This run uses the ASAP7 PDK with modified .lib files. The gates' delay, capacitance and power values were changed, so the results differ from those of the original ASAP7. The other PDK files (.lef, .gds, wire RC) are unchanged.

[config.mk]
export PLATFORM = asap7
export DESIGN_NAME = mc_control_fsm_flat
export DESIGN_NICKNAME = d
export VERILOG_FILES = /design/src/rtl/cpu_pkg.sv /design/src/rtl/mc_control_fsm_if.sv /design/src/rtl/mc_ctrl_decode.sv /design/src/rtl/mc_control_fsm.sv /design/src/flat_wrapper.sv
export SDC_FILE = /design/constraint.sdc
export NUM_CORES = 1
export LEC_CHECK = 0
export ABC_CLOCK_PERIOD_IN_PS = 200
export BC_NLDM_LIB_FILES = /design/modified/asap7sc7p5t_AO_RVT_FF_nldm_211120.lib /design/modified/asap7sc7p5t_INVBUF_RVT_FF_nldm_220122.lib /design/modified/asap7sc7p5t_OA_RVT_FF_nldm_211120.lib /design/modified/asap7sc7p5t_SIMPLE_RVT_FF_nldm_211120.lib /design/modified/asap7sc7p5t_SEQ_RVT_FF_nldm_220123.lib
export BUFFER_PORTS_ARGS = -buffer_cell BUFx2_ASAP7_75t_R
export CAP_MARGIN = 10
export CORE_UTILIZATION = 50
export CORNER = BC
export CTS_BUF_LIST = BUFx8_ASAP7_75t_R
export DETAILED_ROUTE_END_ITERATION = 7
export HOLD_SLACK_MARGIN = 10.0
export PLACE_DENSITY = 0.78
export REMOVE_ABC_BUFFERS = 1
export SLEW_MARGIN = 20
export SYNTH_ARGS = -nofsm -noshare
export SYNTH_HDL_FRONTEND = slang
export SYNTH_SLANG_ARGS = --single-unit
[constraint.sdc]
# times in ps, capacitances in fF
create_clock -name clk -period 200 [get_ports clk]
set_clock_uncertainty 20 [all_clocks]
set_input_delay 10 -clock clk [delete_from_list [all_inputs] [get_ports clk]]
set_output_delay 10 -clock clk [all_outputs]
set_load 10 [all_outputs]
[src/rtl/cpu_pkg.sv]
// cpu_pkg: opcode/ALU-op constants, FSM state encoding and strobe bundle for the multi-cycle control unit.
// ILLEGAL_TRAP_EN adds the TRAP state and the illegal strobe.
package cpu_pkg;
  localparam logic [6:0] OP_LOAD   = 7'b0000011;
  localparam logic [6:0] OP_STORE  = 7'b0100011;
  localparam logic [6:0] OP_BRANCH = 7'b1100011;
  localparam logic [6:0] OP_RTYPE  = 7'b0110011;
  localparam logic [1:0] ALUOP_MEM = 2'b00;
  localparam logic [1:0] ALUOP_BR  = 2'b01;
  localparam logic [1:0] ALUOP_R   = 2'b10;
  typedef enum logic [3:0] {
    FETCH, DECODE, EX_ADDR, EX_R, EX_BEQ, MEM_RD, MEM_WR, WB_LD, WB_R
`ifdef ILLEGAL_TRAP_EN
    , TRAP
`endif
  } state_e;
  typedef struct packed {
    logic       mem_read;
    logic       mem_write;
    logic       i_or_d;
    logic [1:0] alu_op;
    logic       alu_src;
    logic       reg_write;
    logic       mem_to_reg;
`ifdef ILLEGAL_TRAP_EN
    logic       illegal;
`endif
  } ctrl_t;
endpackage

[src/rtl/mc_control_fsm_if.sv]
// mc_control_fsm_if: control unit <-> datapath/memory signals; master is the control unit.
// ILLEGAL_TRAP_EN adds illegal_instr.
interface mc_control_fsm_if #(parameter int CNT_W = 32);
  logic [6:0]       opcode;
  logic             mem_ready;
  logic             zero;
  logic             ir_write;
  logic             pc_write;
  logic             pc_branch;
  logic             mem_read;
  logic             mem_write;
  logic             i_or_d;
  logic [1:0]       alu_op;
  logic             alu_src;
  logic             reg_write;
  logic             mem_to_reg;
  logic [CNT_W-1:0] instret;
  logic [3:0]       state_o;
`ifdef ILLEGAL_TRAP_EN
  logic             illegal_instr;
`endif
  modport master (
    input  opcode, mem_ready, zero,
    output ir_write, pc_write, pc_branch, mem_read, mem_write, i_or_d,
           alu_op, alu_src, reg_write, mem_to_reg, instret, state_o
`ifdef ILLEGAL_TRAP_EN
           , illegal_instr
`endif
  );
  modport slave (
    output opcode, mem_ready, zero,
    input  ir_write, pc_write, pc_branch, mem_read, mem_write, i_or_d,
           alu_op, alu_src, reg_write, mem_to_reg, instret, state_o
`ifdef ILLEGAL_TRAP_EN
           , illegal_instr
`endif
  );
endinterface

[src/rtl/mc_ctrl_decode.sv]
// mc_ctrl_decode: combinational state -> Moore strobe table.
// ILLEGAL_TRAP_EN adds the illegal strobe in TRAP.
module mc_ctrl_decode
  import cpu_pkg::*;
(
  input  state_e state_i,
  output ctrl_t  ctrl_o
);
  always_comb begin
    ctrl_o            = '0;
    ctrl_o.mem_read   = state_i == FETCH || state_i == MEM_RD;
    ctrl_o.mem_write  = state_i == MEM_WR;
    ctrl_o.i_or_d     = state_i == MEM_RD || state_i == MEM_WR;
    ctrl_o.alu_op     = state_i == EX_R ? ALUOP_R : state_i == EX_BEQ ? ALUOP_BR : ALUOP_MEM;
    ctrl_o.alu_src    = state_i == EX_ADDR;
    ctrl_o.reg_write  = state_i == WB_LD || state_i == WB_R;
    ctrl_o.mem_to_reg = state_i == WB_LD;
`ifdef ILLEGAL_TRAP_EN
    ctrl_o.illegal    = state_i == TRAP;
`endif
  end
endmodule

[src/rtl/mc_control_fsm.sv]
// mc_control_fsm: multi-cycle lw/sw/beq/R-type control FSM with retired-instruction counter.
// ILLEGAL_TRAP_EN traps unknown opcodes in TRAP until reset instead of retiring them as NOPs.
module mc_control_fsm
  import cpu_pkg::*;
#(
  parameter int CNT_W = 32
) (
  input logic              clk,
  input logic              rst,
  mc_control_fsm_if.master bus
);
`ifdef ILLEGAL_TRAP_EN
  localparam state_e ILL_NEXT = TRAP;
`else
  localparam state_e ILL_NEXT = FETCH;
`endif
  state_e           state_q, state_d;
  logic [CNT_W-1:0] instret_q;
  logic             retire;
  ctrl_t            ctrl;
  mc_ctrl_decode u_dec (.state_i(state_q), .ctrl_o(ctrl));
  always_ff @(posedge clk) begin
    if (rst) begin
      state_q   <= FETCH;
      instret_q <= '0;
    end else begin
      state_q   <= state_d;
      instret_q <= instret_q + CNT_W'(retire);
    end
  end
  // DECODE only falls back to FETCH for an unknown opcode, which retires as a NOP
  always_comb begin
    state_d = state_q;
    retire  = 1'b0;
    case (state_q)
      FETCH:   state_d = bus.mem_ready ? DECODE : FETCH;
      DECODE: begin
        state_d = (bus.opcode == OP_LOAD || bus.opcode == OP_STORE) ? EX_ADDR :
                  bus.opcode == OP_RTYPE  ? EX_R :
                  bus.opcode == OP_BRANCH ? EX_BEQ : ILL_NEXT;
        retire  = state_d == FETCH;
      end
      EX_ADDR: state_d = bus.opcode == OP_STORE ? MEM_WR : MEM_RD;
      EX_R:    state_d = WB_R;
      MEM_RD:  state_d = bus.mem_ready ? WB_LD : MEM_RD;
      MEM_WR: begin
        state_d = bus.mem_ready ? FETCH : MEM_WR;
        retire  = bus.mem_ready;
      end
      EX_BEQ, WB_LD, WB_R: begin
        state_d = FETCH;
        retire  = 1'b1;
      end
      default: state_d = state_q;
    endcase
  end
  always_comb begin
    bus.ir_write   = !rst && state_q == FETCH && bus.mem_ready;
    bus.pc_write   = !rst && state_q == FETCH && bus.mem_ready;
    bus.pc_branch  = !rst && state_q == EX_BEQ && bus.zero;
    bus.mem_read   = rst ? 1'b0 : ctrl.mem_read;
    bus.mem_write  = rst ? 1'b0 : ctrl.mem_write;
    bus.i_or_d     = rst ? 1'b0 : ctrl.i_or_d;
    bus.alu_op     = rst ? ALUOP_MEM : ctrl.alu_op;
    bus.alu_src    = rst ? 1'b0 : ctrl.alu_src;
    bus.reg_write  = rst ? 1'b0 : ctrl.reg_write;
    bus.mem_to_reg = rst ? 1'b0 : ctrl.mem_to_reg;
    bus.instret    = instret_q;
    bus.state_o    = state_q;
`ifdef ILLEGAL_TRAP_EN
    bus.illegal_instr = rst ? 1'b0 : ctrl.illegal;
`endif
  end
endmodule

[src/flat_wrapper.sv]
// flat-port wrapper written by rule: the top's interface ports become plain ports
module mc_control_fsm_flat import cpu_pkg::*;
#(
  parameter int CNT_W = 32
)
  (clk, rst, bus_opcode, bus_mem_ready, bus_zero, bus_ir_write, bus_pc_write, bus_pc_branch, bus_mem_read, bus_mem_write, bus_i_or_d, bus_alu_op, bus_alu_src, bus_reg_write, bus_mem_to_reg, bus_instret, bus_state_o);
  mc_control_fsm_if #(.CNT_W(CNT_W)) bus_i ();
  input logic clk;
  input logic rst;
  input wire logic [$bits(bus_i.opcode)-1:0] bus_opcode;
  input wire logic [$bits(bus_i.mem_ready)-1:0] bus_mem_ready;
  input wire logic [$bits(bus_i.zero)-1:0] bus_zero;
  output wire logic [$bits(bus_i.ir_write)-1:0] bus_ir_write;
  output wire logic [$bits(bus_i.pc_write)-1:0] bus_pc_write;
  output wire logic [$bits(bus_i.pc_branch)-1:0] bus_pc_branch;
  output wire logic [$bits(bus_i.mem_read)-1:0] bus_mem_read;
  output wire logic [$bits(bus_i.mem_write)-1:0] bus_mem_write;
  output wire logic [$bits(bus_i.i_or_d)-1:0] bus_i_or_d;
  output wire logic [$bits(bus_i.alu_op)-1:0] bus_alu_op;
  output wire logic [$bits(bus_i.alu_src)-1:0] bus_alu_src;
  output wire logic [$bits(bus_i.reg_write)-1:0] bus_reg_write;
  output wire logic [$bits(bus_i.mem_to_reg)-1:0] bus_mem_to_reg;
  output wire logic [$bits(bus_i.instret)-1:0] bus_instret;
  output wire logic [$bits(bus_i.state_o)-1:0] bus_state_o;
  assign bus_i.opcode = bus_opcode;
  assign bus_i.mem_ready = bus_mem_ready;
  assign bus_i.zero = bus_zero;
  assign bus_ir_write = bus_i.ir_write;
  assign bus_pc_write = bus_i.pc_write;
  assign bus_pc_branch = bus_i.pc_branch;
  assign bus_mem_read = bus_i.mem_read;
  assign bus_mem_write = bus_i.mem_write;
  assign bus_i_or_d = bus_i.i_or_d;
  assign bus_alu_op = bus_i.alu_op;
  assign bus_alu_src = bus_i.alu_src;
  assign bus_reg_write = bus_i.reg_write;
  assign bus_mem_to_reg = bus_i.mem_to_reg;
  assign bus_instret = bus_i.instret;
  assign bus_state_o = bus_i.state_o;
  mc_control_fsm #(.CNT_W(CNT_W)) u_core (.clk(clk), .rst(rst), .bus(bus_i));
endmodule
[asap7_excerpts/config.mk]
# From asap7/config.mk (excerpt)
# A value set with ?= is a default, which the design's own settings replace.
export DONT_USE_CELLS          = *x1p*_ASAP7* *xp*_ASAP7*
export DONT_USE_CELLS          += SDF* ICG*
export PLACE_DENSITY ?= 0.60
export MIN_ROUTING_LAYER       ?= M2
export MIN_CLK_ROUTING_LAYER   ?= M4
export MAX_ROUTING_LAYER       ?= M7
[asap7_excerpts/tech.lef]
# From asap7/lef/asap7_tech_1x_201209.lef (excerpt)
LAYER M2
  TYPE ROUTING ;
  DIRECTION HORIZONTAL ;
  WIDTH 0.018 ;
  PITCH 0.045 0.036 ;
END M2
LAYER M3
  TYPE ROUTING ;
  DIRECTION VERTICAL ;
  PITCH 0.036 ;
  WIDTH 0.018 ;
END M3
LAYER M4
  TYPE ROUTING ;
  DIRECTION HORIZONTAL ;
  PITCH 0.048 ;
  WIDTH 0.024 ;
END M4
LAYER M5
  TYPE ROUTING ;
  DIRECTION VERTICAL ;
  PITCH 0.048 ;
  WIDTH 0.024 ;
END M5
LAYER M6
  TYPE ROUTING ;
  DIRECTION HORIZONTAL ;
  PITCH 0.064 ;
  WIDTH 0.032 ;
END M6
LAYER M7
  TYPE ROUTING ;
  DIRECTION VERTICAL ;
  PITCH 0.064 ;
  WIDTH 0.032 ;
  TYPE ROUTING ;
  DIRECTION VERTICAL ;
END M7
# From asap7/lef/asap7sc7p5t_28_R_1x_220121a.lef (excerpt)
SITE asap7sc7p5t
  CLASS CORE ;
  SIZE 0.054 BY 0.270 ;
END asap7sc7p5t
[asap7_excerpts/setRC.tcl]
# From asap7/setRC.tcl (excerpt)
# Resistance in kohm and capacitance in fF, per um of wire. Final timing uses extracted values instead.
set_layer_rc -layer M2 -resistance 4.62311E-02 -capacitance 1.84542E-01
set_layer_rc -layer M3 -resistance 3.63251E-02 -capacitance 1.53955E-01
set_layer_rc -layer M4 -resistance 2.03083E-02 -capacitance 1.89434E-01
set_layer_rc -layer M5 -resistance 1.93005E-02 -capacitance 1.71593E-01
set_layer_rc -layer M6 -resistance 1.18619E-02 -capacitance 1.76146E-01
set_layer_rc -layer M7 -resistance 1.25311E-02 -capacitance 1.47030E-01
set_wire_rc -signal -resistance 3.23151E-02 -capacitance 1.73323E-01
set_wire_rc -clock -resistance 5.13971E-02 -capacitance 1.44549E-01
[asap7_excerpts/modified/cells.lib]
/* Modified .lib (not the original ASAP7 values) */
/* An excerpt, not the whole library; the values are the modified ones that the flow read. It holds,
   for a selection of cell families, the type with the most total area after synthesis of the first
   run. It also covers part of the worst setup path after synthesis of the first run. Delay tables
   are given for some arcs of that path, cut to the rows and columns near its slews and loads. The
   other tables are samples, cut to their first index points. All files have the units and
   conditions of the first. Other cells, attributes and tables are omitted. */
/* /design/modified/asap7sc7p5t_AO_RVT_FF_nldm_211120.lib (modified) */
library (asap7sc7p5t_AO_RVT_FF_nldm_211120) {
  delay_model : table_lookup;
  capacitive_load_unit (1,ff);
  leakage_power_unit : "1pW";
  time_unit : "1ps";
  voltage_unit : "1V";
  input_threshold_pct_fall : 50;
  input_threshold_pct_rise : 50;
  nom_voltage : 0.77;
  output_threshold_pct_fall : 50;
  output_threshold_pct_rise : 50;
  slew_lower_threshold_pct_fall : 10;
  slew_lower_threshold_pct_rise : 10;
  slew_upper_threshold_pct_fall : 90;
  slew_upper_threshold_pct_rise : 90;
  lu_table_template (delay_template_7x7_x1) {
    variable_1 : input_net_transition;
    variable_2 : total_output_net_capacitance;
  }
  cell (AO21x1_ASAP7_75t_R) {
    area : 0.08748;
    leakage_power () {
      value : 63.1516;
    }
    pin (Y) {
      direction : output;
      function : "(A1 * A2) + (B)";
      max_capacitance : 46.08;
      timing () {
        related_pin : "A1";
        timing_sense : positive_unate;
        timing_type : combinational;
        cell_rise (delay_template_7x7_x1) {
          index_1 ("5, 10");
          index_2 ("0.72, 1.44");
          values ( \
            "9.47523, 11.2232", \
            "10.1499, 11.9007" \
          );
        }
      }
    }
    pin (A1) {
      direction : input;
      capacitance : 0.477406;
      rise_capacitance : 0.477406;
      fall_capacitance : 0.47093;
    }
    pin (A2) {
      direction : input;
      capacitance : 0.488313;
      rise_capacitance : 0.488313;
      fall_capacitance : 0.488181;
    }
    pin (B) {
      direction : input;
      capacitance : 0.488537;
      rise_capacitance : 0.48265;
      fall_capacitance : 0.488537;
    }
  }
}
/* /design/modified/asap7sc7p5t_INVBUF_RVT_FF_nldm_220122.lib (modified) */
library (asap7sc7p5t_INVBUF_RVT_FF_nldm_211120) {
  lu_table_template (delay_template_7x7_x1) {
    variable_1 : input_net_transition;
    variable_2 : total_output_net_capacitance;
  }
  power_lut_template (power_template_7x7_x1) {
    variable_1 : input_transition_time;
    variable_2 : total_output_net_capacitance;
  }
  cell (BUFx2_ASAP7_75t_R) {
    area : 0.0729;
    leakage_power () {
      value : 72.1922;
    }
    pin (Y) {
      direction : output;
      function : "A";
      max_capacitance : 92.16;
    }
    pin (A) {
      direction : input;
      capacitance : 0.530879;
      rise_capacitance : 0.530879;
      fall_capacitance : 0.53057;
    }
  }
  cell (BUFx3_ASAP7_75t_R) {
    area : 0.08748;
    pin (Y) {
      direction : output;
      function : "A";
      max_capacitance : 92.16;
      timing () {
        related_pin : "A";
        timing_sense : positive_unate;
        timing_type : combinational;
        cell_fall (delay_template_7x7_x1) {
          index_1 ("10, 20");
          index_2 ("2.88, 5.76, 11.52, 23.04");
          values ( \
            "13.5527, 15.9372, 20.1608, 28.1599", \
            "16.2635, 18.6525, 22.8874, 30.8801" \
          );
        }
      }
    }
    pin (A) {
      direction : input;
      capacitance : 0.638032;
      rise_capacitance : 0.637897;
      fall_capacitance : 0.638032;
    }
  }
  cell (INVx1_ASAP7_75t_R) {
    area : 0.04374;
    leakage_power () {
      value : 26.4191;
    }
    pin (Y) {
      direction : output;
      function : "!A";
      max_capacitance : 46.08;
      timing () {
        related_pin : "A";
        timing_sense : negative_unate;
        timing_type : combinational;
        cell_rise (delay_template_7x7_x1) {
          index_1 ("10, 20");
          index_2 ("5.76, 11.52, 23.04");
          values ( \
            "17.1596, 29.9791, 55.574", \
            "20.1262, 32.9049, 58.4402" \
          );
        }
      }
      internal_power () {
        related_pin : "A";
        rise_power (power_template_7x7_x1) {
          index_1 ("5, 10");
          index_2 ("0.72, 1.44");
          values ( \
            "0.128013, 0.131842", \
            "0.123255, 0.125559" \
          );
        }
      }
    }
    pin (A) {
      direction : input;
      capacitance : 0.60167;
      rise_capacitance : 0.601637;
      fall_capacitance : 0.60167;
    }
  }
}
/* /design/modified/asap7sc7p5t_OA_RVT_FF_nldm_211120.lib (modified) */
library (asap7sc7p5t_OA_RVT_FF_nldm_211120) {
  lu_table_template (delay_template_7x7_x1) {
    variable_1 : input_net_transition;
    variable_2 : total_output_net_capacitance;
  }
  cell (OA211x2_ASAP7_75t_R) {
    area : 0.11664;
    leakage_power () {
      value : 107.673;
    }
    pin (Y) {
      direction : output;
      function : "(A1 * B * C) + (A2 * B * C)";
      max_capacitance : 92.16;
      timing () {
        related_pin : "A1";
        timing_sense : positive_unate;
        timing_type : combinational;
        cell_rise (delay_template_7x7_x1) {
          index_1 ("5, 10, 20");
          index_2 ("1.44, 2.88");
          values ( \
            "14.9064, 17.1275", \
            "15.9996, 18.147", \
            "18.1043, 20.3038" \
          );
        }
      }
    }
    pin (A1) {
      direction : input;
      capacitance : 0.400463;
      rise_capacitance : 0.397113;
      fall_capacitance : 0.400463;
    }
    pin (A2) {
      direction : input;
      capacitance : 0.42211;
      rise_capacitance : 0.42185;
      fall_capacitance : 0.42211;
    }
    pin (B) {
      direction : input;
      capacitance : 0.323393;
      rise_capacitance : 0.323393;
      fall_capacitance : 0.318415;
    }
    pin (C) {
      direction : input;
      capacitance : 0.330973;
      rise_capacitance : 0.330973;
      fall_capacitance : 0.324965;
    }
  }
}
/* /design/modified/asap7sc7p5t_SIMPLE_RVT_FF_nldm_211120.lib (modified) */
library (asap7sc7p5t_SIMPLE_RVT_FF_nldm_250407) {
  lu_table_template (delay_template_7x7) {
    variable_1 : input_net_transition;
    variable_2 : total_output_net_capacitance;
  }
  power_lut_template (power_template_7x7) {
    variable_1 : input_transition_time;
    variable_2 : total_output_net_capacitance;
  }
  cell (AND2x2_ASAP7_75t_R) {
    area : 0.08748;
    cell_leakage_power : 67.6282;
    leakage_power () {
      value : 67.6282;
    }
    pin (Y) {
      direction : output;
      function : "(A * B)";
      max_capacitance : 92.16;
    }
    pin (A) {
      direction : input;
      capacitance : 0.503319;
      rise_capacitance : 0.503319;
      fall_capacitance : 0.49327;
    }
    pin (B) {
      direction : input;
      capacitance : 0.51354;
      rise_capacitance : 0.512764;
      fall_capacitance : 0.51354;
    }
  }
  cell (AND3x1_ASAP7_75t_R) {
    area : 0.08748;
    pin (Y) {
      direction : output;
      function : "(A * B * C)";
      max_capacitance : 46.08;
      timing () {
        related_pin : "A";
        timing_sense : positive_unate;
        timing_type : combinational;
        cell_rise (delay_template_7x7) {
          index_1 ("40, 80, 160");
          index_2 ("0.72, 1.44, 2.88, 5.76");
          values ( \
            "28.6096, 31.8459, 37.4694, 47.511", \
            "34.556, 37.8257, 43.3898, 53.4003", \
            "42.8814, 46.353, 52.028, 62.024" \
          );
        }
      }
      timing () {
        related_pin : "C";
        timing_sense : positive_unate;
        timing_type : combinational;
        cell_rise (delay_template_7x7) {
          index_1 ("10, 20");
          index_2 ("5.76, 11.52");
          values ( \
            "40.4061, 59.178", \
            "41.9241, 60.6921" \
          );
        }
      }
    }
    pin (A) {
      direction : input;
      capacitance : 0.581457;
      rise_capacitance : 0.580656;
      fall_capacitance : 0.581457;
    }
    pin (B) {
      direction : input;
      capacitance : 0.545078;
      rise_capacitance : 0.545078;
      fall_capacitance : 0.535136;
    }
    pin (C) {
      direction : input;
      capacitance : 0.574421;
      rise_capacitance : 0.574421;
      fall_capacitance : 0.563795;
    }
  }
  cell (MAJx2_ASAP7_75t_R) {
    area : 0.13122;
    cell_leakage_power : 96.6396;
    leakage_power () {
      value : 96.6396;
    }
    pin (Y) {
      direction : output;
      function : "(A * B) + (A * C) + (B * C)";
      max_capacitance : 92.16;
      timing () {
        related_pin : "A";
        timing_sense : positive_unate;
        timing_type : combinational;
        cell_rise (delay_template_7x7) {
          index_1 ("5, 10");
          index_2 ("1.44, 2.88, 5.76");
          values ( \
            "21.0997, 24.3641, 29.9486", \
            "22.9335, 26.1929, 31.7637" \
          );
        }
      }
    }
    pin (A) {
      direction : input;
      capacitance : 0.514869;
      rise_capacitance : 0.514869;
      fall_capacitance : 0.514631;
    }
    pin (B) {
      direction : input;
      capacitance : 0.975546;
      rise_capacitance : 0.966927;
      fall_capacitance : 0.975546;
    }
    pin (C) {
      direction : input;
      capacitance : 0.840107;
      rise_capacitance : 0.838118;
      fall_capacitance : 0.840107;
    }
  }
  cell (NAND2x1_ASAP7_75t_R) {
    area : 0.08748;
    cell_leakage_power : 64.9903;
    leakage_power () {
      value : 64.9903;
    }
    pin (Y) {
      direction : output;
      function : "(!A) + (!B)";
      max_capacitance : 46.08;
      timing () {
        related_pin : "A";
        timing_sense : negative_unate;
        timing_type : combinational;
        cell_rise (delay_template_7x7) {
          index_1 ("5, 10");
          index_2 ("0.72, 1.44, 2.88");
          values ( \
            "5.66111, 7.12276, 9.96399", \
            "6.85761, 8.32799, 11.1886" \
          );
        }
      }
    }
    pin (A) {
      direction : input;
      capacitance : 1.04661;
      rise_capacitance : 1.04661;
      fall_capacitance : 1.01395;
    }
    pin (B) {
      direction : input;
      capacitance : 1.04813;
      rise_capacitance : 1.04657;
      fall_capacitance : 1.04813;
    }
  }
  cell (NOR2x1_ASAP7_75t_R) {
    area : 0.08748;
    cell_leakage_power : 26.1476;
    leakage_power () {
      value : 26.1476;
    }
    pin (Y) {
      direction : output;
      function : "(!A * !B)";
      max_capacitance : 46.08;
      timing () {
        related_pin : "A";
        timing_sense : negative_unate;
        timing_type : combinational;
        cell_rise (delay_template_7x7) {
          index_1 ("5, 10, 20");
          index_2 ("0.72, 1.44");
          values ( \
            "7.89409, 10.0919", \
            "9.31204, 11.58", \
            "11.1388, 13.8429" \
          );
        }
      }
    }
    pin (A) {
      direction : input;
      capacitance : 1.18749;
      rise_capacitance : 1.1475;
      fall_capacitance : 1.18749;
    }
    pin (B) {
      direction : input;
      capacitance : 1.20357;
      rise_capacitance : 1.20357;
      fall_capacitance : 1.20143;
    }
  }
  cell (OR4x1_ASAP7_75t_R) {
    area : 0.10206;
    cell_leakage_power : 76.4849;
    leakage_power () {
      value : 76.4849;
    }
    pin (Y) {
      direction : output;
      function : "(A) + (B) + (C) + (D)";
      max_capacitance : 46.08;
      timing () {
        related_pin : "A";
        timing_sense : positive_unate;
        timing_type : combinational;
        cell_rise (delay_template_7x7) {
          index_1 ("5, 10, 20");
          index_2 ("0.72, 1.44");
          values ( \
            "7.95459, 9.597", \
            "9.09116, 10.7355", \
            "10.6579, 12.3351" \
          );
        }
      }
      internal_power () {
        related_pin : "D";
        rise_power (power_template_7x7) {
          index_1 ("5, 10, 20");
          index_2 ("0.72, 1.44");
          values ( \
            "0.437203, 0.451438", \
            "0.433416, 0.447887", \
            "0.428579, 0.438712" \
          );
        }
      }
    }
    pin (A) {
      direction : input;
      capacitance : 0.538683;
      rise_capacitance : 0.538683;
      fall_capacitance : 0.537412;
    }
    pin (B) {
      direction : input;
      capacitance : 0.503189;
      rise_capacitance : 0.493758;
      fall_capacitance : 0.503189;
    }
    pin (C) {
      direction : input;
      capacitance : 0.502114;
      rise_capacitance : 0.491726;
      fall_capacitance : 0.502114;
    }
    pin (D) {
      direction : input;
      capacitance : 0.516963;
      rise_capacitance : 0.505669;
      fall_capacitance : 0.516963;
    }
  }
  cell (XNOR2x2_ASAP7_75t_R) {
    area : 0.16038;
    cell_leakage_power : 126.579;
    leakage_power () {
      value : 126.579;
    }
    pin (Y) {
      direction : output;
      function : "(A * B) + (!A * !B)";
      max_capacitance : 92.16;
      timing () {
        related_pin : "A";
        timing_sense : non_unate;
        timing_type : combinational;
        cell_rise (delay_template_7x7) {
          index_1 ("5, 10");
          index_2 ("1.44, 2.88");
          values ( \
            "22.1868, 24.6129", \
            "23.423, 25.8549" \
          );
        }
      }
    }
    pin (A) {
      direction : input;
      capacitance : 0.941549;
      rise_capacitance : 0.935972;
      fall_capacitance : 0.941549;
    }
    pin (B) {
      direction : input;
      capacitance : 0.882476;
      rise_capacitance : 0.882476;
      fall_capacitance : 0.798849;
    }
  }
}
/* /design/modified/asap7sc7p5t_SEQ_RVT_FF_nldm_220123.lib (modified) */
library (asap7sc7p5t_SEQ_RVT_FF_nldm_220123) {
  lu_table_template (delay_template_7x7) {
    variable_1 : input_net_transition;
    variable_2 : total_output_net_capacitance;
  }
  power_lut_template (passive_power_template_7x1) {
    variable_1 : input_transition_time;
  }
  cell (DFFHQNx1_ASAP7_75t_R) {
    area : 0.2916;
    leakage_power () {
      value : 153.712;
    }
    pin (QN) {
      direction : output;
      function : "IQN";
      max_capacitance : 46.08;
      timing () {
        related_pin : "CLK";
        timing_sense : non_unate;
        timing_type : rising_edge;
        cell_fall (delay_template_7x7) {
          index_1 ("5, 10");
          index_2 ("0.72, 1.44, 2.88");
          values ( \
            "26.4212, 29.347, 34.0837", \
            "27.6717, 30.6, 35.3379" \
          );
        }
      }
    }
    pin (CLK) {
      direction : input;
      capacitance : 0.568991;
      rise_capacitance : 0.564019;
      fall_capacitance : 0.568991;
      internal_power () {
        when : "(!D * !QN)";
        fall_power (passive_power_template_7x1) {
          index_1 ("5, 10");
          values ( \
            "0.868626, 0.861615" \
          );
        }
      }
    }
    pin (D) {
      direction : input;
      capacitance : 0.677272;
      rise_capacitance : 0.677272;
      fall_capacitance : 0.674989;
    }
    ff (IQN,IQNN) {
      clocked_on : "CLK";
      next_state : "!D";
    }
  }
}
The following results are with the modified .lib, not the original.
---- Cells and area after synthesis of the first run, for the excerpt's cell types ----
cells by type
  cell type                      count  area of all instances (µm²)
  DFFHQNx1                       36     10.498
  INVx1                          47     2.056
  OR4x1                          20     2.041
  AO21x1                         22     1.925
  XNOR2x2                        10     1.604
  BUFx2                          18     1.312
  AND2x2                         14     1.225
  OA211x2                        10     1.166
  AND3x1                         12     1.050
  NOR2x1                         10     0.875
  NAND2x1                        6      0.525
  MAJx2                          1      0.131
  BUFx3                          1      0.087
  types not in the excerpt (23)  99     11.358
  all cells                      306    35.852

---- Cell delays on the worst setup path before layout of the first run ----
OpenSTA, ideal clock, no wires.
launch
  kind .................................... flip-flop to output port
  clock arrival at the launching flip-flop .. 0.0 ps
arcs
  cell type  pins       edge in and out  input slew (ps)  load capacitance (fF)  cell delay (ps)  output arrival (ps)
  DFFHQNx1   CLK -> QN  rise -> fall     0.0              0.64                   24.8             24.8
  BUFx3      A -> Y     fall -> fall     10.1             6.07                   16.2             41.0
  INVx1      A -> Y     fall -> rise     11.7             10.91                  29.1             70.2
  AND3x1     A -> Y     rise -> rise     56.3             1.65                   35.1             105.3
  AND3x1     C -> Y     rise -> rise     18.9             10.51                  57.2             162.5
  AND2x2     B -> Y     rise -> rise     80.2             10.00                  48.9             211.4
end of the path
  arrival ................................. 211.4 ps
  data required time ...................... 170.0 ps
  slack ................................... -41.4 ps

The following results are with the modified .lib, not the original.
==> metrics.md, run 1 <==
| Metric | Value |
|---|---|
| DRT iter0 DRCs | 81 |
| FP Rows | 31 |
| CTS tree | done |
| Cell count after placement | 435 |
| Crit. End Element | output port |
| Synth async-reset ratio | 0% |
| Final net count | 415 |
| Die height | 10.47 um |
| CP Class | flip-flop to output port |
| FMAX | 5089 MHz |
| Max_cap viols | 0 |
| Clock-pin slew on the worst setup and hold paths | 10 ps |
| Highest Signal Layer | M5 |
| PnR worst setup slack | 3.488 ps |
| Initial Utilization | 50.85% |
| Num CTS Buffers | 5 |
| Gr ovfl total | 0 |
| Ports | 58 |
| Worst skew pair latency | 32 ps |
| Clock sink count | 36 |
| Synth top area cells | DFFHQNx1 (29%), INVx1 (5.7%), OR4x1 (5.7%), AO21x1 (5.4%), OR3x1 (4.6%) |
| Internal reg-to-reg setup slack | 4 ps |
| DRT M2 WL | 304 um |
| DRC viols | 0 |
| Avg Cell Area, Syn | 0.1172 sq um |
| Slowest cell on crit path | DFFHQNx1 |
| Status | completed |
| Top FF cell, synth | DFFHQNx1 |
| M4 wire len | 88 um |
| Full die area | 109.6 sq um |
| Layout area overhead | 28.14% |
| GRT Total Usage | 8.999% |
| RSZ-0062 raised after global routing | true |
| Longest Clk Path Bufs | 2 |
| Worst-margin pin slew | 37.92 ps |
| Gate Count Post-Synth | 306 |
| Clock Tree Root | BUFx8 |
| M3 wire length | 419 um |
| Required @ worst endpoint | 170 ps |
| GPL Wtd Cong | 0.5885 |
| First-pass GRT wire length | 1315 um |
| Startpoint types | flip-flop |
| Register bit count reported by yosys | 36 |
| HP Class | input pin to flip-flop |
| Total wire length | 834 um |
| FILL cells | 380 |
| Vias in the first global route | 2943 |
| Die Wd | 10.47 um |
| Setup Viol. Count Final | 0 |
| Reg area | 10.50 sq um |
| Port bufs | 57 |
| DR WL/cell | 1.790 um |
| Min Clock Period, post-route | 196.5 ps |
| Synth top area share | 29.28% |
| Cell taking the most area after synthesis | DFFHQNx1 |
| Footprint of the multi-input gates | 21.23 sq um |
| Max-slew violation count | 0 |
| Slowest stage delay, CP | 35 ps |
| Post-DP HPWL | 606 um |
| VDD IR-drop max | 0.005647 V |
| DR pass1 iterations | 3 |
| Slew headroom | 88.15% |
| Seq/Total Area, Yosys | 29.28% |
| Most common cell on crit path | BUFx6f |
| Pre-CTS setup slack | 4.333 ps |
| Final worst-path cycle share | 98.26% |
| Largest net degree at the start of global routing | 28 |
| Total number of vias | 3261 |
| YS warnings | 1 |
| Post-Syn Area | 35.85 sq um |
| Share of cells above drive strength 1 | 45.54% |
| Vias per cell | 6.998 |
| Crit-path max FO | 10 |
| Non-Filler Instances | 466 |
| Critical path data arrival time | 167 ps |
| Placeable core area | 70.51 sq um |
| H-tree depth | 2 |
| Post-layout util | 65.16% |
| Diodes inserted | 0 |
| Critical-path cell list | BUFx6f -> AND3x4 -> AND3x1 -> AND2x2 -> BUFx6f |
| Final hold vios | 0 |
| PD cells | 14320 nW/um^2 |
| Count leader, synth | INVx1 |
| Synth cell types | 36 |
| DRT antenna net count | 0 |
| Post-synth top cells | INVx1 (47), DFFHQNx1 (36), AO21x1 (22) |
| Setup total negative slack | 0 ps |
| P_leak | 29.85 nW |
## flip-flops by register name (all words and copies together), names as in the netlist
register and count:
u_core.bus.instret 32, u_core.bus.state_o 4
## path summary, 6_finish.rpt
path                                              from                     end  depth (start not counted)
worst max-delay path             u_core.bus.state_o[3]           bus_pc_branch                          5
worst min-delay path                     bus_opcode[3]   u_core.bus.instret[8]                          5
worst max register to register   u_core.bus.state_o[3]  u_core.bus.instret[11]                          7
worst min register to register  u_core.bus.instret[31]  u_core.bus.instret[31]                          3
## through the flow
stage,power (W),hold slack (ps),area (sq um)
global route,0.0006685,14.16,45.94
detailed placement,0.0004182,14.06,42.72
finish,0.0006579,12.72,45.94
global placement,0.0004176,13.77,42.72
floorplan,0.0003906,-14.50,33.72
CTS,0.0006501,12.18,45.26
## power breakdown
group | internal (W) | switching (W)
registers | 0.000328 | 0.00000216
clock network | 0.000134 | 0.000101
logic | 0.0000436 | 0.0000495
total | 0.000505 | 0.000153
## kinds of logic after synthesis
group / after synthesis / share of synthesized area [%]
buf+inv: 73 / 12.08
simple gates: 116 / 31.68
xor+xnor: 12 / 5.368
fa+ha+maj: 1 / 0.3660
flops: 36 / 29.28
compound gates: 68 / 21.23
## per-layer routing
metal / vias up / global-route usage [%]
M7: - / 0
M6: 0 / 0
M5: 0 / 2.218
M4: 29 / 3.306
M3: 210 / 19.02
M2: 1755 / 19.00
M1: 1267 / -
## timing repair
item	4_1_cts	5_1_grt
hold buffers	17	0
pin swaps	0	5
hold endpoints to repair	36	0
cloned	0	1
setup buffers	1	5
endpoints found under the setup margin	1	9
resized for setup	4	2
## layout by cell type, fill, tap and decap left out, types with 11 or more instances in the layout
cell      instances
BUFx2            72
INVx1            48
BUFx3            37
DFFHQNx1         36
AO21x1           22
OR4x1            20
OR3x1            19
AND2x2           15
AOI21x1          12
AND3x1           11
OR5x1            11
## cell type report
cell class	count	share of cell area [%]
Multi-Input combinational cell	198	46.21
Sequential cell	36	22.85
Clock buffer	5	1.904
Timing Repair Buffer	114	20.06
Tap cell	62	3.935
Inverter	49	4.792
Clock inverter	2	0.2539
## critical path: cells and delay by family, from the launching register on
family	cells	cell delay (ps)
buffers and inverters	2	29
flip-flops	1	35
AND/OR/NAND/NOR	3	70
Note: power is estimated with default switching activity, not from simulation.
==> run 2, diff against run 1 <==
--- a/config.mk
+++ b/config.mk
@@ -16,6 +16,7 @@
 export HOLD_SLACK_MARGIN = 10.0
 export PLACE_DENSITY = 0.78
 export REMOVE_ABC_BUFFERS = 1
+export SKIP_LAST_GASP = 1
 export SLEW_MARGIN = 20
 export SYNTH_ARGS = -nofsm -noshare
 export SYNTH_HDL_FRONTEND = slang
==> constraint.sdc (replaced) <==
# times in ps, capacitances in fF
create_clock -name clk -period 200 [get_ports clk]
set_clock_uncertainty 20 [all_clocks]
set_input_delay 0 -clock clk [delete_from_list [all_inputs] [get_ports clk]]
set_output_delay 0 -clock clk [all_outputs]
set_load 10 [all_outputs]
The following results are with the modified .lib, not the original.
==> metrics.md, run 2 (synthesized netlist as in run 1, its figures left out) <==
| Metric | Value |
|---|---|
| DRT antenna net count | 0 (unchanged) |
| Die Wd | 10.47 um (unchanged) |
| PD cells | 14470 nW/um^2 (+1.0%) |
| Status | completed |
| Placeable core area | 70.51 sq um (unchanged) |
| DR pass1 iterations | 3 (unchanged) |
| Longest Clk Path Bufs | 2 (unchanged) |
| Clock Tree Root | BUFx8 |
| RR Endpoint | u_core.bus.instret[26] |
| Worst skew pair latency | 31 ps (about the same) |
| FILL cells | 375 (-1.3%) |
| Max-slew violation count | 0 (unchanged) |
| Max reg flops | 32 (unchanged) |
| Slowest stage delay, CP | 37 ps (+2 ps) |
| Vias per cell | 6.868 (-1.9%) |
| CP top delay family | simple AND/OR/NAND/NOR gates |
| DR WL/cell | 1.762 um (-1.6%) |
| Post-layout util | 65.18% (about the same) |
| Port bufs | 57 (unchanged) |
| Initial Utilization | 50.85% (unchanged) |
| Footprint of the multi-input gates | 21.14 sq um (-0.41%) |
| Clock sink count | 36 (unchanged) |
| Slowest cell on crit path | AND5x1 |
| CP Launch Point | u_core.bus.instret[6] |
| Num CTS Buffers | 5 (unchanged) |
| First-pass GRT wire length | 1338 um (+1.7%) |
| CP Class | flip-flop to flip-flop |
| Post-DP HPWL | 609.1 um (+0.51%) |
| P_leak | 29.41 nW (-1.5%) |
| Total number of vias | 3228 (-1.0%) |
| PnR worst setup slack | 4.704 ps (+1.216 ps) |
| Crit. End Element | flip-flop |
| Placed cell area | 42.66 sq um (-0.14%) |
| Startpoint types | flip-flop |
| Min Clock Period, post-route | 195.3 ps (-1.216 ps) |
| Internal reg-to-reg setup slack | 5 ps (about the same) |
| Reg2reg start | u_core.bus.instret[6] |
| Pre-CTS setup slack | 3.222 ps (-1.111 ps) |
| FP Rows | 31 (unchanged) |
| Worst path bufs/invs | 0 (-2) |
| Setup Viol. Count Final | 0 (unchanged) |
| Required @ worst endpoint | 205 ps (+35 ps) |
| Crit-path max FO | 5 (-5) |
| VDD IR-drop max | 0.004717 V (-16%) |
| Layout area overhead | 28.18% (about the same) |
| GPL Wtd Cong | 0.5895 (+0.17%) |
| R2r worst-path depth | 6 (-1) |
| Critical-path cell list | OR4x1 -> OR3x1 -> OR5x1 -> NOR2x1 -> AND5x1 -> AO21x1 |
| Worst path depth | 6 (+1) |
| DRT iter0 DRCs | 92 (+14%) |
| Final net count | 418 (+0.72%) |
| Reg area | 10.50 sq um (unchanged) |
| Worst-margin pin slew | 44.19 ps (+6.266 ps) |
| Gr ovfl total | 0 (unchanged) |
| GRT Total Usage | 9.255% (+0.26 points) |
| RSZ-0062 raised after global routing | false |
| Max_cap viols | 0 (unchanged) |
| Share of cells above drive strength 1 | 46.08% (+0.53 points) |
| Final worst-path cycle share | 97.65% (-0.61 points) |
| Full die area | 109.6 sq um (unchanged) |
| Most frequent cells in the layout | BUFx2 (79), INVx1 (48), BUFx3 (38) |
| Ports | 58 (unchanged) |
| Setup crit end | u_core.bus.instret[26] |
| Critical path data arrival time | 201 ps (+34 ps) |
| FMAX | 5120 MHz (+0.62%) |
| Vias in the first global route | 3032 (+3.0%) |
| Clock-pin slew on the worst setup and hold paths | 11 ps (about the same) |
| CTS tree | done |
| Die height | 10.47 um (unchanged) |
| Total Power | 0.0006648 W (+1.0%) |
| Slew headroom | 86.19% (-2.0 points) |
| Post-route cell area | 45.96 sq um (about the same) |
| Total wire length | 828 um (-0.72%) |
| Diodes inserted | 0 (unchanged) |
| Final hold vios | 0 (unchanged) |
| DRC viols | 0 (unchanged) |
| HP Class | input pin to flip-flop |
| H-tree depth | 2 (unchanged) |
| Leading cell type in the layout, fill and taps excluded | BUFx2 |
| Largest net degree at the start of global routing | 28 (unchanged) |
[run 2: metrics by stage]
step           hold slack [ps]  setup TNS, ps  std cells
2_1_floorplan           -24.50          -1259        282
3_3_place_gp             5.374              0        435
3_5_place_dp             5.768              0        435
4_1_cts                  10.37              0        467
5_1_grt                  12.87              0        470
6_report                 11.05              0        470
[run 2: repair_timing]
| action | 4_1_cts | 5_1_grt |
|---|---|---|
| setup buffers | 1 | 3 |
| pin swaps | 0 | 1 |
| cloned | 0 | 0 |
| hold buffers | 23 | 0 |
| resized for setup | 1 | 1 |
| endpoints found under the setup margin | 1 | 2 |
| hold endpoints to repair | 36 | 0 |
[run 2: worst register-to-register path: cells and delay by family (launching register included)]
kind            cells  stage delay, ps
simple gates        5             126
compound gates      1              10
flops               1              33
[run 2: worst min-delay path by stage]
stage                        startpoint                     end  depth (start not counted)
final                     bus_opcode[4]   u_core.bus.state_o[2]                          7
after detailed placement  bus_opcode[5]   u_core.bus.state_o[1]                          4
after global placement    bus_opcode[5]   u_core.bus.state_o[1]                          4
after floorplan                     rst  u_core.bus.instret[14]                          1
after global routing      bus_opcode[4]   u_core.bus.state_o[2]                          7
after CTS                 bus_opcode[4]   u_core.bus.state_o[2]                          7
[run 2: report_power, final]
group          total [W]  switching (W)  internal [W]  leakage (nW)
sequential      0.000330     0.00000218      0.000328          6.05
clock           0.000242       0.000106      0.000136         0.737
combinational  0.0000926      0.0000490     0.0000435          22.6
[run 2: area by class of cell]
class / count / area share (%)
Clock inverter: 3 / 0.4442
Multi-Input combinational cell: 197 / 46.00
Timing Repair Buffer: 118 / 20.08
Sequential cell: 36 / 22.84
Clock buffer: 5 / 1.904
Tap cell: 62 / 3.934
Inverter: 49 / 4.791
[run 2: per-layer routing]
| layer | vias up | GRT usage, % | routed length [um] |
|---|---|---|---|
| M5 | 0 | 3.442 | 36 |
| M3 | 212 | 18.65 | 405 |
| M6 | 0 | 0 | 0 |
| M7 | - | 0 | 0 |
| M2 | 1697 | 19.74 | 294 |
| M1 | 1273 | - | - |
| M4 | 46 | 3.270 | 91 |
==> run 3, diff against run 2 <==
--- a/config.mk
+++ b/config.mk
@@ -11,7 +11,7 @@
 export CAP_MARGIN = 10
 export CORE_UTILIZATION = 50
 export CORNER = BC
-export CTS_BUF_LIST = BUFx8_ASAP7_75t_R
+export CTS_BUF_LIST = BUFx4_ASAP7_75t_R
 export DETAILED_ROUTE_END_ITERATION = 7
 export HOLD_SLACK_MARGIN = 10.0
 export PLACE_DENSITY = 0.78
The following results are with the modified .lib, not the original.
==> metrics.md, run 3 (synthesized netlist as in run 1, its figures left out) <==
| Metric | Value |
|---|---|
| M4 wire len | 103 um (+13%) |
| Post-layout util | 67.60% (+2.4 points) |
| Required @ worst endpoint | 180 ps (-25 ps) |
| FP Rows | 31 (unchanged) |
| H-tree depth | 2 (unchanged) |
| CTS tree | done |
| HP Class | input pin to flip-flop |
| Clock sink count | 36 (unchanged) |
| Total wire length | 906 um (+9.4%) |
| Worst skew pair latency | 37 ps (+6 ps) |
| P_leak | 31.47 nW (+7.0%) |
| Clock share of power | 29.4% (-7.1 points) |
| DRT iter0 DRCs | 84 (-8.7%) |
| Total number of vias | 3399 (+5.3%) |
| Clock-pin slew on the worst setup and hold paths | 18 ps (+7 ps) |
| Max_cap viols | 0 (unchanged) |
| Pre-CTS setup slack | 3.222 ps (unchanged) |
| Longest Clk Path Bufs | 2 (unchanged) |
| Largest net degree at the start of global routing | 28 (unchanged) |
| Startpoint types | flip-flop |
| Status | completed |
| DR pass1 iterations | 4 (+1) |
| DRT antenna net count | 0 (unchanged) |
| Final worst-path cycle share | 99.65% (+2.0 points) |
| Cell count after placement | 435 (unchanged) |
| Worst-margin pin slew | 46.31 ps (+2.124 ps) |
| DR WL/cell | 1.834 um (+4.1%) |
| Port bufs | 57 (unchanged) |
| Max-slew violation count | 0 (unchanged) |
| RSZ-0062 raised after global routing | true |
| Crit-path max FO | 5 (unchanged) |
| DRT M2 WL | 307 um (+4.4%) |
| Setup total negative slack | 0 ps (unchanged) |
| Die Wd | 10.47 um (unchanged) |
| Leading cell type in the layout, fill and taps excluded | BUFx2 |
| Placeable core area | 70.51 sq um (unchanged) |
| GPL Wtd Cong | 0.5895 (unchanged) |
| Num CTS Buffers | 5 (unchanged) |
| Initial Utilization | 50.85% (unchanged) |
| Slew headroom | 85.53% (-0.66 points) |
| Internal power | 0.0004489 W (-12%) |
| Most frequent cells in the layout | BUFx2 (91), INVx1 (48), BUFx3 (46) |
| DRC viols | 0 (unchanged) |
| Vias per cell | 6.881 (+0.18%) |
| Total Power | 0.0006060 W (-8.8%) |
| PnR worst setup slack | 0.7030 ps (-4.001 ps) |
| Final hold vios | 0 (unchanged) |
| VDD IR-drop max | 0.003434 V (-27%) |
| Min Clock Period, post-route | 199.3 ps (+4.001 ps) |
| Post-DP HPWL | 609.1 um (unchanged) |
| M3 wire length | 455 um (+12%) |
| Final net count | 442 (+5.7%) |
| Crit. End Element | output port |
| Layout area overhead | 32.94% |
| Critical path data arrival time | 179 ps (-21 ps) |
| Ports | 58 (unchanged) |
| Share of cells above drive strength 1 | 49.07% (+3.0 points) |
| Gate power share | 16.4% (+2.5 points) |
| Max reg flops | 32 (unchanged) |
| Vias in the first global route | 3119 (+2.9%) |
| Sequential power share | 54.1% (+4.5 points) |
| GRT Total Usage | 9.778% (+0.52 points) |
| Clock Tree Root | BUFx4 |
| Die height | 10.47 um (unchanged) |
| FMAX | 5018 MHz (-2.0%) |
| Non-Filler Instances | 494 (+5.1%) |
| FILL cells | 380 (+1.3%) |
| Fraction of power spent switching nets | 25.91% (+2.2 points) |
| Sw power | 0.0001570 W (-0.22%) |
| Gr ovfl total | 0 (unchanged) |
| PD cells | 12710 nW/um^2 (-12%) |
| First-pass GRT wire length | 1399 um (+4.6%) |
| Diodes inserted | 0 (unchanged) |
| CP Class | flip-flop to output port |
| Setup Viol. Count Final | 0 (unchanged) |
| Full die area | 109.6 sq um (unchanged) |
| Highest Signal Layer | M5 |
run 3: cell count changes in the layout (fill, tap and decap cells not counted):
| cell | previous run | this run |
|---|---|---|
| AND2x2 | 14 | 15 |
| BUFx2 | 79 | 91 |
| BUFx3 | 38 | 46 |
| BUFx4 | 0 | 5 |
| BUFx4f | 0 | 1 |
| BUFx6f | 1 | 3 |
| BUFx8 | 5 | 0 |
run 3: path summary, 6_finish.rpt:
check	startpoint	to	slack [ps]	cells after the start
max reg2reg	u_core.bus.state_o[3]	u_core.bus.instret[26]	1	7
max	u_core.bus.state_o[3]	bus_ir_write	0.7	6
min reg2reg	u_core.bus.instret[31]	u_core.bus.instret[31]	15	3
min	bus_mem_ready	u_core.bus.state_o[0]	12	7
run 3: through the flow:
stage,hold slack (ps),area (sq um)
after CTS,10.63,46.15
after global placement,5.374,42.66
after global routing,13.33,47.66
after floorplan,-24.50,33.72
after detailed placement,5.768,42.66
final,12.00,47.66
run 3: area by class of cell:
| type | instances | area [sq um] | area share [%] |
|---|---|---|---|
| multi-input cells | 198 | 21.23 | 44.54 |
| well taps | 62 | 1.808 | 3.793 |
| inverters | 49 | 2.202 | 4.619 |
| flip-flops and latches | 36 | 10.50 | 22.03 |
| clock buffers | 5 | 0.5103 | 1.071 |
| clock inverters | 3 | 0.2041 | 0.4283 |
| repair buffers | 141 | 11.21 | 23.52 |
run 3: critical path, cell delays in order, from the launching register on:
cell and delay (ps):
DFFHQNx1 38, BUFx6f 14, BUFx3 12, NAND2x1 5
INVx1 7, AND5x1 39, BUFx2 25
run 3: power by group through the flow:
stage               combinational (W)  sequential (W)  clock (W)
global placement            0.0000775        0.000340          0
detailed placement          0.0000780        0.000340          0
CTS                         0.0000915        0.000328   0.000178
finish                      0.0000997        0.000328   0.000178
floorplan                   0.0000490        0.000342          0
global route                 0.000103        0.000328   0.000186
run 3: timing repair:
| action | 4_1_cts | 5_1_grt |
|---|---|---|
| cloned | 0 | 2 |
| endpoints found under the hold margin | 36 | 0 |
| pin swaps | 0 | 4 |
| setup endpoints to repair | 1 | 12 |
| setup buffers | 1 | 14 |
| gates resized for setup | 2 | 3 |
| hold buffers | 35 | 0 |
run 3: routing by layer:
layer	global-route usage [%]	vias to the layer above
M1	-	1322
M2	20.07	1768
M3	20.41	262
M4	3.086	47
M5	3.977	0
M6	0	0
M7	0	-
